File: src/rtl/display_capture.sv
// display_capture: receive-side decoder for a multiplexed 8-digit seven-segment bus.
//
// Samples the active-low one-hot digit strobe and its nibble every clock, assembles the
// eight nibbles into a 32-bit value and publishes it with a one-cycle frame strobe once
// every digit has been seen. Malformed strobes and a stalled scan are flagged.
//
// Ports:
//   clock        in   system clock, rising edge
//   reset        in   asynchronous active-low reset
//   digit_select in   [7:0] active-low digit strobe, bit i low selects digit i
//   binary_out   in   [3:0] nibble for the strobed digit
//   clear_err    in   synchronous clear for select_error
//   count        out  [31:0] last complete value, digit i at [4i+3:4i]
//   frame_valid  out  one-cycle pulse when count is reloaded
//   changed      out  one-cycle pulse with frame_valid when the value differs
//   seen         out  [7:0] digits captured in the current incomplete frame
//   select_error out  sticky: a strobe with two or more low bits was sampled
//   stale        out  no valid strobe for TIMEOUT cycles
module display_capture #(
    parameter int unsigned TIMEOUT = 256
) (
    input  logic        clock,
    input  logic        reset,
    input  logic [7:0]  digit_select,
    input  logic [3:0]  binary_out,
    input  logic        clear_err,
    output logic [31:0] count,
    output logic        frame_valid,
    output logic        changed,
    output logic [7:0]  seen,
    output logic        select_error,
    output logic        stale
);

    localparam logic [15:0] TimeoutVal = 16'(TIMEOUT);

    logic [7:0]  strobe;
    logic        is_idle;
    logic        is_valid;
    logic        is_error;

    logic [31:0] shadow_q, shadow_d;
    logic [31:0] count_q, count_d;
    logic [7:0]  seen_q, seen_d;
    logic [15:0] idle_q, idle_d;
    logic        frame_valid_q, frame_valid_d;
    logic        changed_q, changed_d;
    logic        error_q, error_d;
    logic        stale_q, stale_d;

    // Active-high view of the strobe; a power of two means exactly one digit selected.
    assign strobe   = ~digit_select;
    assign is_idle  = (strobe == 8'h00);
    assign is_valid = !is_idle && ((strobe & (strobe - 8'd1)) == 8'h00);
    assign is_error = !is_idle && !is_valid;

    always_comb begin
        shadow_d      = shadow_q;
        count_d       = count_q;
        seen_d        = seen_q;
        idle_d        = idle_q;
        frame_valid_d = 1'b0;
        changed_d     = 1'b0;
        error_d       = error_q;
        stale_d       = stale_q;

        if (is_valid) begin
            for (int i = 0; i < 8; i++) begin
                if (strobe[i]) begin
                    shadow_d[4*i +: 4] = binary_out;
                end
            end
            idle_d  = 16'd0;
            stale_d = 1'b0;
            // Completion uses shadow_d so this cycle's nibble is part of the frame.
            if ((seen_q | strobe) == 8'hFF) begin
                count_d       = shadow_d;
                frame_valid_d = 1'b1;
                changed_d     = (shadow_d != count_q);
                seen_d        = 8'h00;
            end else begin
                seen_d = seen_q | strobe;
            end
        end else begin
            if (idle_q != TimeoutVal) begin
                idle_d = idle_q + 16'd1;
            end
            if (is_error) begin
                seen_d = 8'h00;
            end
            // Stale rises on the edge the counter lands on TIMEOUT and holds while saturated.
            if (idle_d == TimeoutVal) begin
                stale_d = 1'b1;
                seen_d  = 8'h00;
            end
        end

        // An error sample wins over a simultaneous clear.
        if (is_error) begin
            error_d = 1'b1;
        end else if (clear_err) begin
            error_d = 1'b0;
        end
    end

    always_ff @(posedge clock or negedge reset) begin
        if (!reset) begin
            shadow_q      <= 32'h0;
            count_q       <= 32'h0;
            seen_q        <= 8'h00;
            idle_q        <= 16'd0;
            frame_valid_q <= 1'b0;
            changed_q     <= 1'b0;
            error_q       <= 1'b0;
            stale_q       <= 1'b0;
        end else begin
            shadow_q      <= shadow_d;
            count_q       <= count_d;
            seen_q        <= seen_d;
            idle_q        <= idle_d;
            frame_valid_q <= frame_valid_d;
            changed_q     <= changed_d;
            error_q       <= error_d;
            stale_q       <= stale_d;
        end
    end

    assign count        = count_q;
    assign frame_valid  = frame_valid_q;
    assign changed      = changed_q;
    assign seen         = seen_q;
    assign select_error = error_q;
    assign stale        = stale_q;

endmodule

File: config.mk
export PLATFORM = ihp-sg13g2
export DESIGN_NAME = display_capture
export DESIGN_NICKNAME = d
export VERILOG_FILES = /design/src/rtl/display_capture.sv
export SDC_FILE = /design/constraint.sdc
export NUM_CORES = 1
export LEC_CHECK = 0
export ABC_AREA = 1
export ABC_CLOCK_PERIOD_IN_PS = 2500
export BUFFER_PORTS_ARGS = -buffer_cell sg13g2_buf_4
export CORE_MARGIN = 20
export CORE_UTILIZATION = 30
export DETAILED_ROUTE_END_ITERATION = 8
export GPL_TIMING_DRIVEN = 0
export SLEW_MARGIN = 20
export SYNTH_ARGS = -nofsm -noshare
export SYNTH_HDL_FRONTEND = slang
export SYNTH_SLANG_ARGS = --single-unit
File: constraint.sdc
create_clock -name clock -period 2.5 [get_ports clock]
set_clock_uncertainty 0.15 [all_clocks]
set_input_delay 0.75 -clock clock [delete_from_list [all_inputs] [get_ports clock]]
set_output_delay 0.75 -clock clock [all_outputs]
set_load 0.02 [all_outputs]
# --- After elaboration in Yosys (flattened, before gate mapping) ---
# Cells that the tools add are included.
totals:
  out_inout_bits: 44
  reg_bits: 92
  wordCells: 58
classes:
  n_eq_ne: 4
  bitwise_logic: 3
  n_addsub: 2
  mux: 31
  n_reduce_logical: 10
ops:
  columns: ["cell", "count"]
  rows:
  - ["4-bit two-way mux", 16]
  - ["16-bit two-way mux", 3]
  - ["8-bit two-way mux", 4]
  - ["32-bit inequality test", 1]
  - ["16-bit by 1-bit adder with 16-bit output, second input constant", 1]
  - ["16-bit by 9-bit equality test with 1-bit output, second input constant", 1]
  - ["8-bit logical NOT", 2]
  - ["16-bit by 9-bit inequality test with 1-bit output, second input constant", 1]
  - ["8-bit AND", 1]
  - ["8-bit equality test, second input constant", 1]
  - ["1-bit two-way mux", 8]
  - ["8-bit inverter", 1]
  - ["8-bit OR", 1]
  - ["8-bit by 1-bit subtractor with 8-bit output, second input constant", 1]
  - ["2-bit nonzero test", 2]
  - ["3-bit nonzero test", 1]
  - ["1-bit logical AND", 2]
  - ["1-bit logical NOT", 2]
  - ["2-bit AND reduction", 1]

# --- Depth between registers and ports, before layout ---
# Gate-level depths: netlist of the first run.
depth:
  depth_word: 10
  mapped_depth: 16
  mapped_depth_nobuf: 15

# --- Worst setup path after synthesis of the first run ---
# No wires, ideal clock.
synth_timing:
  kind: "input to register"
  from: "input digit_select[3]"
  to: "register count_q[12], in the netlist count[12]"
  arrival_ps: 2036
  t_required_ps: 2228
  setup_slack_ps: 192
  stages: 11
  cell_sequence: "buf_2 > inv_1 > nor2_1 > nand3_1 > nor2_2 > nor2_1 > buf_1 > nand2_1 > buf_2 > buf_1 > mux2_1"
synth_between:
  elab_chain_len: 6
  word_cells_on_any_way: 12
synth_rtl:
  columns: ["element", "line_no", "rtl"]
  rows:
  - ["start: declaration", "24", "input logic [7:0] digit_select,"]
  - ["8-bit inverter (*)", "52", "assign strobe = ~digit_select;"]
  - ["8-bit by 1-bit subtractor with 8-bit output", "54", "assign is_valid = !is_idle && ((strobe & (strobe - 8'd1)) == 8'h00);"]
  - ["8-bit AND", "54", null]
  - ["8-bit logical NOT", "54", null]
  - ["1-bit logical AND", "54", null]
  - ["2-bit AND reduction (no line)", null, null]
  - ["end signal: assignment", "118", "count_q <= count_d;"]
  - ["end: declaration", "43", "logic [31:0] count_q, count_d;"]
# Mark *: on every way between the ends. The rest lies on a longest branch, timed or not. The select of a mux whose other input is x is not followed.
# A chain may end at the register's enable or synchronous reset.

# --- Worst setup path after layout of the first run ---
layout_timing:
  from: "input digit_select[3]"
  to: "register changed_q, in the netlist changed"
layout_between:
  elab_chain_len: 6
  word_cells_on_any_way: 14
layout_rtl:
  columns: ["element", "line_no", "rtl"]
  rows:
  - ["8-bit inverter (*)", "52", null]
  - ["8-bit by 1-bit subtractor with 8-bit output / 4-bit two-way mux (equally long branches)", "54, 69", null]
  - ["8-bit AND / 4-bit two-way mux (equally long branches)", "54, 67", null]
  - ["8-bit logical NOT / 32-bit inequality test (equally long branches)", "54, 79", null]
  - ["1-bit logical AND / 1-bit two-way mux (equally long branches)", "54, 76", null]
  - ["1-bit two-way mux (*)", "67", "if (is_valid) begin"]
  - ["named net changed_d", "47", "logic changed_q, changed_d;"]
  - ["end signal: assignment", "122", "changed_q <= changed_d;"]
  - ["end: declaration", "47", null]
# The timed path passes the listed nets; every way through them passes the cells marked *. The select of a mux whose other input is x is not followed.

==> metrics.md, run 1 <==
| Metric | Value |
|---|---|
| Mapped Area | 0.00828 mm² |
| Hold Path Class | reg -> reg |
| Hold Vio Cnt, Final | 0 |
| Yosys top cell by area | dfrbpq_1 |
| Layout cell share with drive strength beyond 1 | 0.177 |
| Post-synth top area share | 0.544 |
| Flops & latches, synth | 92 |
| CP startpoint kind | input port |
| Routed Antenna Nets | 0 |
| Total power draw | 4.22 mW |
| Total CTS buffers | 17 |
| Syn Area/Cell | 17.7 µm² |
| Cell variety after synth | 27 |
| I/O Buffers | 57 |
| Vias | 3644 |
| Chip height | 206 µm |
| Rows | 43 |
| DRC Markers | 0 |
| Antenna violations before repair | 0 |
| Total track usage | 0.0556 |
| Synth Flop Type | dfrbpq_1 |
| Crit share post-route | 0.957 |
| DP Wirelength | 13700 µm |
| Ant diodes | 0 |
| CTS max path bufs | 2 |
| CTS tree | done |
| Yosys warns | 1 |
| Leakage | 1110 nW |
| Hold path depth | 2 |
| Placeable core area | 0.0269 mm² |
| Fmax | 418 MHz |
| Setup crit end kind | flop |
| Root Driver | buf_8 |
| # hold bufs at CTS | 0 |
| Max-cap violation count | 0 |
| Worst Max-Slew Pin Slew | 0.322 ns |
| Failing checks | fanout limit |
| Final setup vio count | 0 |
| Pin count of the biggest net entering global routing | 17 |
| Grt ovf | 0 |
| Fillers | 1664 |
| Critical path type | in -> reg |
| Peak supply drop | 5750 µV |
| WL final | 17400 µm |
| WL/cell | 29.7 µm |
| Number of global-route vias before repair | 3842 |
| Post-synthesis cell count | 468 |
| DRT Pass-1 Iters | 4 |
| Max-fanout violation count | 1 |
| Worst-Skew Late Latency | 0.29 ns |
| 1st-iter DRT viols | 111 |
| H-tree Lvls | 4 |
| Die Area | 0.0425 mm² |
| RSZ-0062 raised after global routing | true |
| Clk slew on worst S/H paths | 0.03 ns |
| Ports | 59 |
| Fin nets | 599 |
| Top post-synthesis cells by area | dfrbpq_1 (54%), mux2_1 (11%), nand2_1 (5.0%), xnor2_1 (4.9%), o21ai_1 (4.7%) |
| Initial Util | 0.308 |
| Pwr dens | 412 mW/mm² |
| P&R area growth vs syn | 23.5% |
| WHS | 0.161 ns |
| Fin. max-slew vios | 0 |
| Outcome | finished, violations left |
| Cell with the most instances after synthesis | dfrbpq_1 |
| GP Congestion | 0.496 |
| Top cells by count, synth | dfrbpq_1 (92), nand2_1 (57), mux2_1 (49), nor2_1 (49), o21ai_1 (43) |
| Reg2reg path depth | 14 |
| TritonCTS Sinks | 92 |
| Via/cell ratio | 6.22 |
| Critical path arrival | 2.39 ns |
| Sequential area share after synthesis | 0.544 |
| Minimum clock period | 2.39 ns |
| Slew HR | 0.871 |
| CP max FO | 8 |
| WP data required | 2.50 ns |
| Die Wd | 206 µm |
| First-pass GRT wire length | 26500 µm |
| Tapcells | 0 |
| Synth Net Count | 483 |
[metrics by stage]
stage / util / setup WS, ns / area, µm² / TNS [ns] / instances
CTS: 0.378 / 0.0101 / 10200 / 0 / 581
global route: 0.380 / -0.0234 / 10200 / -0.0248 / 586
global placement: 0.338 / -0.262 / 9110 / -6.51 / 525
finish: 0.380 / 0.108 / 10200 / 0 / 586
floorplan: - / 0.192 / 8280 / 0 / 468
detailed placement: 0.348 / -0.939 / 9370 / -44.63 / 561
[cell families (layout without fill, tap and decap cells)]
family	after synthesis	in the layout	share of synthesized area
simple gates	182	182	0.185
buf+inv	52	170	0.0401
compound gates	65	65	0.0745
flops	92	92	0.544
mux	49	49	0.107
xor+xnor	28	28	0.0491
[worst paths after layout]
check,endpoint,slack (ns),start
worst max-delay path,changed,0.11,digit_select[3]
worst min-delay path,stale,0.16,stale
worst max register to register,seen[4],0.25,idle_q[1]
worst min register to register,stale,0.16,stale
max in group asynchronous,count[27],1.03,reset
min in group asynchronous,shadow_q[11],0.68,reset
[critical path, cell delays in order]
cell     delay (ns)
buf_2          0.06
buf_2          0.14
inv_2          0.08
nor2_2         0.10
nand3_1        0.17
o21ai_1        0.17
nand2_1        0.10
nor2_2         0.12
nand2_1        0.07
buf_2          0.11
buf_4          0.12
buf_1          0.10
buf_1          0.16
a21oi_1        0.12
[per-layer routing]
layer	up-vias	routed length, µm	GRT usage
Metal4	0	424	0
Metal1	1874	-	-
Metal3	85	7820	0.0910
Metal2	1685	9150	0.137
Metal5	-	0	0
[state kept, by name, summed over array words and instances (netlist names)]
register / cells
count: 32
idle_q: 16
select_error: 1
seen: 8
frame_valid: 1
stale: 1
changed: 1
shadow_q: 32
[final cells by class]
class	count	area (µm²)	share of cell area
multi-input cells	324	3450	0.337
repair buffers	98	1180	0.115
inverters	32	178	0.0174
clock buffers	17	749	0.0732
flip-flops and latches	92	4510	0.441
plain buffers	19	149	0.0145
clock inverters	4	21.8	0.00213
[report_power, final]
part           internal [mW]  total [mW]  switching (mW)
registers               2.27        2.36          0.0911
logic                  0.202       0.451           0.249
clock network          0.961        1.41           0.443
total                   3.43        4.22           0.783
[what timing repair did]
action	4_1_cts	5_1_grt
resized for setup	12	2
pin swaps	1	4
endpoints found under the setup margin	66	55
setup buffers	0	5
[cells in the final DEF (no fill, tap or decap)]
cell type,instances
or4_1,1
a21oi_1,15
nor3_1,4
xnor2_1,28
buf_2,5
and2_1,1
nor2b_1,10
nor3_2,3
buf_4,62
buf_16,16
a221oi_1,3
nor2_1,47
mux2_1,49
o21ai_1,43
dfrbpq_1,92
nand2b_1,14
nand3b_1,1
nand2_1,57
inv_2,2
nand2_2,10
nor2_2,3
buf_1,49
buf_8,2
a22oi_1,3
a21oi_2,1
inv_1,34
nand3_1,19
nor4_1,4
nand4_1,8
Power figures use the tool's default switching activity.
==> run 2: changes to the inputs <==
--- a/config.mk
+++ b/config.mk
@@ -12,6 +12,7 @@
 export CORE_UTILIZATION = 30
 export DETAILED_ROUTE_END_ITERATION = 8
 export GPL_TIMING_DRIVEN = 0
+export PLACE_DENSITY_LB_ADDON = 0.2
 export SLEW_MARGIN = 20
 export SYNTH_ARGS = -nofsm -noshare
 export SYNTH_HDL_FRONTEND = slang
==> run 2 against run 1 <==
The run still ends with fanout limit unresolved. Die area unchanged. Via count down 1.3%. Cell count shrank 0.17%. Count of clock-buffer cells in the layout stayed put. Global-route usage grew 0.092 points. Maximum frequency increased by 2.2%. Routed wire length increased by 0.88%. Highest routed layer is now Metal5.
==> metrics.md, run 2 (synthesis results as in run 1) <==
| Metric | Value |
|---|---|
| Outcome | finished, violations left |
| Failing checks | fanout limit |
| Ant diodes | 0 |
| Reg-to-reg critical path startpoint | idle_q[0] |
| Routed Antenna Nets | 0 |
| CTS tree | done |
| Critical path type | in -> reg |
| WP data required | 2.53 ns |
| Ports | 59 |
| Commonest non-fill, non-tap cell in the layout | dfrbpq_1 |
| CP startpoint | digit_select[3] |
| Placed Area | 0.00937 mm² |
| Setup slack, reg-to-reg | 0.28 ns |
| DP Worst Slack | -0.876 ns |
| RSZ-0062 raised after global routing | false |
| CP max FO | 8 |
| Initial Util | 0.308 |
| Rows | 43 |
| Slew HR | 0.875 |
| Finished Cell Area | 0.0102 mm² |
| I/O Buffers | 57 |
| Final non-filler cell total | 585 |
| Root Driver | buf_8 |
| Fin nets | 598 |
| GP Congestion | 0.499 |
| Layout cell share with drive strength beyond 1 | 0.183 |
| P&R area growth vs syn | 23.4% |
| Worst Max-Slew Pin Slew | 0.313 ns |
| Worst-Skew Late Latency | 0.31 ns |
| H-tree Lvls | 4 |
| Hold path depth | 2 |
| Critical path arrival | 2.36 ns |
| WHS Endpoint | shadow_q[26] |
| Total CTS buffers | 17 |
| Die Area | 0.0425 mm² |
| Chip height | 206 µm |
| Final setup vio count | 0 |
| Inst Count DP | 561 |
| # hold bufs at CTS | 0 |
| Die Wd | 206 µm |
| CP startpoint kind | input port |
| Minimum clock period | 2.34 ns |
| Vias | 3595 |
| Final worst setup slack | 0.161 ns |
| Reg2reg path depth | 15 |
| Hold Vio Cnt, Final | 0 |
| Max-fanout violation count | 1 |
| Grt ovf | 0 |
| WL Metal3 | 7940 µm |
| Peak supply drop | 3810 µV |
| Max-cap violation count | 0 |
| Leakage | 1110 nW |
| DRC Markers | 0 |
| Hold Path Class | reg -> reg |
| Clk slew on worst S/H paths | 0.03 ns |
| Most frequent cells in the layout | dfrbpq_1 (92), buf_4 (63), nand2_1 (57) |
| Final Util | 0.380 |
| Fmax | 427 MHz |
| DP Wirelength | 13500 µm |
| DRT Pass-1 Iters | 4 |
| TritonCTS Sinks | 92 |
| Fin. max-slew vios | 0 |
| Setup crit end kind | flop |
| CTS max path bufs | 2 |
| First-pass GRT wire length | 26300 µm |
| Critical R2R Capture | seen[4] |
| Fillers | 1677 |
| WL/cell | 30.0 µm |
| Hold path startpoint | shadow_q[26] |
| Via/cell ratio | 6.15 |
| Pwr dens | 414 mW/mm² |
| 1st-iter DRT viols | 141 |
| WHS | 0.156 ns |
| Antenna violations before repair | 0 |
| Tapcells | 0 |
| Pin count of the biggest net entering global routing | 17 |
| Total track usage | 0.0566 |
| WL final | 17500 µm |
| Metal4 WL | 229 µm |
| Metal2 Wirelength | 9370 µm |
| Number of global-route vias before repair | 3756 |
| Placeable core area | 0.0269 mm² |
| Crit share post-route | 0.936 |
run 2: changes by cell type in the layout (fill, tap and decap cells not counted), sizes merged:
cell | previous run | this run
buf | 134 | 133
run 2: final cells by class:
type | count | area (µm²) | share of cell area
clock buffer | 17 | 749 | 0.0733
buffer | 19 | 149 | 0.0146
timing repair buffer | 97 | 1160 | 0.114
multi-input combinational | 324 | 3450 | 0.338
inverter | 32 | 178 | 0.0174
clock inverter | 4 | 21.8 | 0.00213
sequential | 92 | 4510 | 0.441
run 2: report_power, final:
| group | internal [mW] | switching [mW] |
|---|---|---|
| logic | 0.202 | 0.242 |
| registers | 2.27 | 0.0889 |
| clock network | 0.963 | 0.462 |
run 2: worst max-delay path by stage:
stage | end | slack [ns] | cells past startpoint
2_1_floorplan | count[12] | 0.19 | 11
3_3_place_gp | count[20] | -0.31 | 11
3_5_place_dp | count[18] | -0.88 | 15
4_1_cts | count[14] | 0.04 | 14
5_1_grt | shadow_q[21] | 0.01 | 12
6_report | count[14] | 0.16 | 14
run 2: metal layers:
| metal | global-route usage | vias up | part of all wire |
|---|---|---|---|
| Metal4 | 0 | 2 | 0.013 |
| Metal2 | 0.138 | 1674 | 0.53 |
| Metal3 | 0.0933 | 48 | 0.45 |
| Metal5 | 0 | - | 0.000057 |
| Metal1 | - | 1871 | - |
run 2: worst max-delay path, cell delays in order:
cell     delay [ns]
buf_2          0.07
buf_2          0.14
inv_2          0.08
nor2_2         0.09
nand3_1        0.13
nor2_2         0.12
buf_4          0.15
nor2_2         0.07
nand2_1        0.04
buf_2          0.11
buf_4          0.15
buf_1          0.14
buf_4          0.16
mux2_1         0.17
run 2: repair_timing:
item | CTS | global route
setup endpoints to repair | 56 | 51
pin swaps | 1 | 3
setup buffers | 2 | 2
resized for setup | 9 | 7
run 2: through the flow:
| step | power (mW) | setup TNS (ns) |
|---|---|---|
| 2_1_floorplan | 2.67 | 0 |
| 3_3_place_gp | 2.79 | -9.48 |
| 3_5_place_dp | 2.81 | -37.73 |
| 4_1_cts | 4.25 | 0 |
| 5_1_grt | 4.37 | 0 |
| 6_report | 4.23 | 0 |
==> run 3: changes to the inputs <==
--- a/config.mk
+++ b/config.mk
@@ -12,7 +12,8 @@
 export CORE_UTILIZATION = 30
 export DETAILED_ROUTE_END_ITERATION = 8
 export GPL_TIMING_DRIVEN = 0
-export PLACE_DENSITY_LB_ADDON = 0.2
+export PLACE_DENSITY = 0.5
+export SKIP_LAST_GASP = 1
 export SLEW_MARGIN = 20
 export SYNTH_ARGS = -nofsm -noshare
 export SYNTH_HDL_FRONTEND = slang
==> constraint.sdc (replaced) <==
create_clock -name clock -period 2.5 [get_ports clock]
set_clock_uncertainty 0.15 [all_clocks]
set_input_delay 0.5 -clock clock [delete_from_list [all_inputs] [get_ports clock]]
set_output_delay 0.5 -clock clock [all_outputs]
set_load 0.02 [all_outputs]
==> run 3 against run 2 <==
The run still ends with fanout limit unresolved. Sequential share of layout area increased by 0.17 points. Highest routed layer is now Metal4. First-iteration DRC count decreased by 7.1%. Count of clock-buffer cells in the layout unchanged. Combinational power decreased by 1%. Largest cell class unchanged. Maximum frequency increased by 1.8%.
==> metrics.md, run 3 (synthesis results as in run 1) <==
| Metric | Value |
|---|---|
| Via/cell ratio | 6.06 |
| Crit share post-route | 0.919 |
| WL/cell | 29.9 µm |
| Setup slack, reg-to-reg | 0.24 ns |
| Most frequent cells in the layout | dfrbpq_1 (92), buf_4 (61), nand2_1 (57) |
| Leakage | 1110 nW |
| DRC Markers | 0 |
| Final setup vio count | 0 |
| WHS | 0.155 ns |
| Chip height | 206 µm |
| Root Driver | buf_8 |
| Setup crit end kind | flop |
| Fin. max-slew vios | 0 |
| Total track usage | 0.0567 |
| Outcome | finished, violations left |
| Final non-filler cell total | 583 |
| Critical path type | in -> reg |
| Ant diodes | 0 |
| Clk slew on worst S/H paths | 0.03 ns |
| Fin nets | 596 |
| CP startpoint | digit_select[3] |
| Pwr dens | 414 mW/mm² |
| Total CTS buffers | 17 |
| Inst Count DP | 561 |
| Routed Antenna Nets | 0 |
| Commonest non-fill, non-tap cell in the layout | dfrbpq_1 |
| GP Congestion | 0.501 |
| DP Wirelength | 13400 µm |
| Hold Vio Cnt, Final | 0 |
| Worst Max-Slew Pin Slew | 0.314 ns |
| Placeable core area | 0.0269 mm² |
| P&R area growth vs syn | 22.9% |
| CP max FO | 8 |
| Worst-Skew Late Latency | 0.29 ns |
| Metal2 Wirelength | 9040 µm |
| Antenna violations before repair | 0 |
| Max-cap violation count | 0 |
| Layout cell share with drive strength beyond 1 | 0.172 |
| Peak supply drop | 4350 µV |
| CP startpoint kind | input port |
| Die Area | 0.0425 mm² |
| Hold Path Class | reg -> reg |
| 1st-iter DRT viols | 131 |
| WL Metal3 | 8260 µm |
| H-tree Lvls | 4 |
| Fillers | 1700 |
| Total power draw | 4.22 mW |
| Minimum clock period | 2.30 ns |
| Pin count of the biggest net entering global routing | 17 |
| WL final | 17400 µm |
| Initial Util | 0.308 |
| Slew HR | 0.875 |
| WP data required | 2.52 ns |
| Rows | 43 |
| Die Wd | 206 µm |
| Max-fanout violation count | 1 |
| DRT Pass-1 Iters | 4 |
| # hold bufs at CTS | 0 |
| First-pass GRT wire length | 26600 µm |
| CTS max path bufs | 2 |
| Ports | 59 |
| Number of global-route vias before repair | 3846 |
| Tapcells | 0 |
| CTS tree | done |
| TritonCTS Sinks | 92 |
| Critical path arrival | 2.32 ns |
| I/O Buffers | 57 |
| Reg-to-reg critical path startpoint | idle_q[0] |
| Failing checks | fanout limit |
| Register Area | 0.00451 mm² |
| Metal4 WL | 119 µm |
| Grt ovf | 0 |
| Multi-input logic area | 0.00345 mm² |
| Critical Path End | count[16] |
| Vias | 3532 |
| Reg2reg path depth | 15 |
| Critical R2R Capture | seen[4] |
| Fmax | 435 MHz |
## run 3: cell count changes in the layout (fill, tap and decap cells not counted), sizes merged
cell,change
buf,-2
## run 3: how the worst min path moves through the flow
| stage | slack [ns] | depth (start not counted) | from | to |
|---|---|---|---|---|
| floorplan | 0.13 | 2 | shadow_q[26] | shadow_q[26] |
| global placement | 0.14 | 2 | shadow_q[15] | shadow_q[15] |
| detailed placement | 0.15 | 2 | shadow_q[10] | shadow_q[10] |
| CTS | 0.16 | 2 | shadow_q[15] | shadow_q[15] |
| global route | 0.18 | 1 | shadow_q[13] | shadow_q[13] |
| finish | 0.16 | 2 | shadow_q[15] | shadow_q[15] |
## run 3: layout make-up
cell class                 count  area share
sequential                    92       0.443
clock inverter                 4     0.00214
clock buffer                  17      0.0736
multi-input combinational    324       0.339
inverter                      32      0.0173
buffer                        19      0.0146
timing repair buffer          95       0.111
## run 3: report_power, final
group          total [mW]  internal, mW  switching [mW]
Sequential           2.36          2.27          0.0892
Combinational       0.440         0.202           0.238
Clock                1.42         0.962           0.461
## run 3: timing repair
item,4_1_cts,5_1_grt
endpoints found under the setup margin,26,31
cloned,0,0
setup buffers,0,2
pin swaps,0,3
gates resized for setup,5,3
## run 3: per-layer routing
metal,vias to the layer above,share of wire,global-route usage
Metal1,1868,-,-
Metal2,1633,0.52,0.133
Metal3,31,0.47,0.0971
Metal4,0,0.0068,0.000423
Metal5,-,0,0
## run 3: worst max-delay path, cell delays in order
cell	delay [ns]
buf_2	0.07
buf_2	0.14
inv_1	0.12
nor2_1	0.15
nand3_1	0.15
o21ai_1	0.15
nand2_1	0.10
nor2_2	0.19
nand2_1	0.08
buf_2	0.12
buf_4	0.12
buf_1	0.12
buf_2	0.16
mux2_1	0.16
## run 3: per-stage QoR
step / setup TNS, ns / util / instance area, µm² / setup WS [ns]
2_1_floorplan: 0 / - / 8280 / 0.442
6_report: 0 / 0.378 / 10200 / 0.202
3_3_place_gp: -0.984 / 0.338 / 9110 / -0.0747
3_5_place_dp: -20.14 / 0.348 / 9370 / -0.669
5_1_grt: -0.00520 / 0.378 / 10200 / -0.00520
4_1_cts: 0 / 0.377 / 10200 / 0.0239
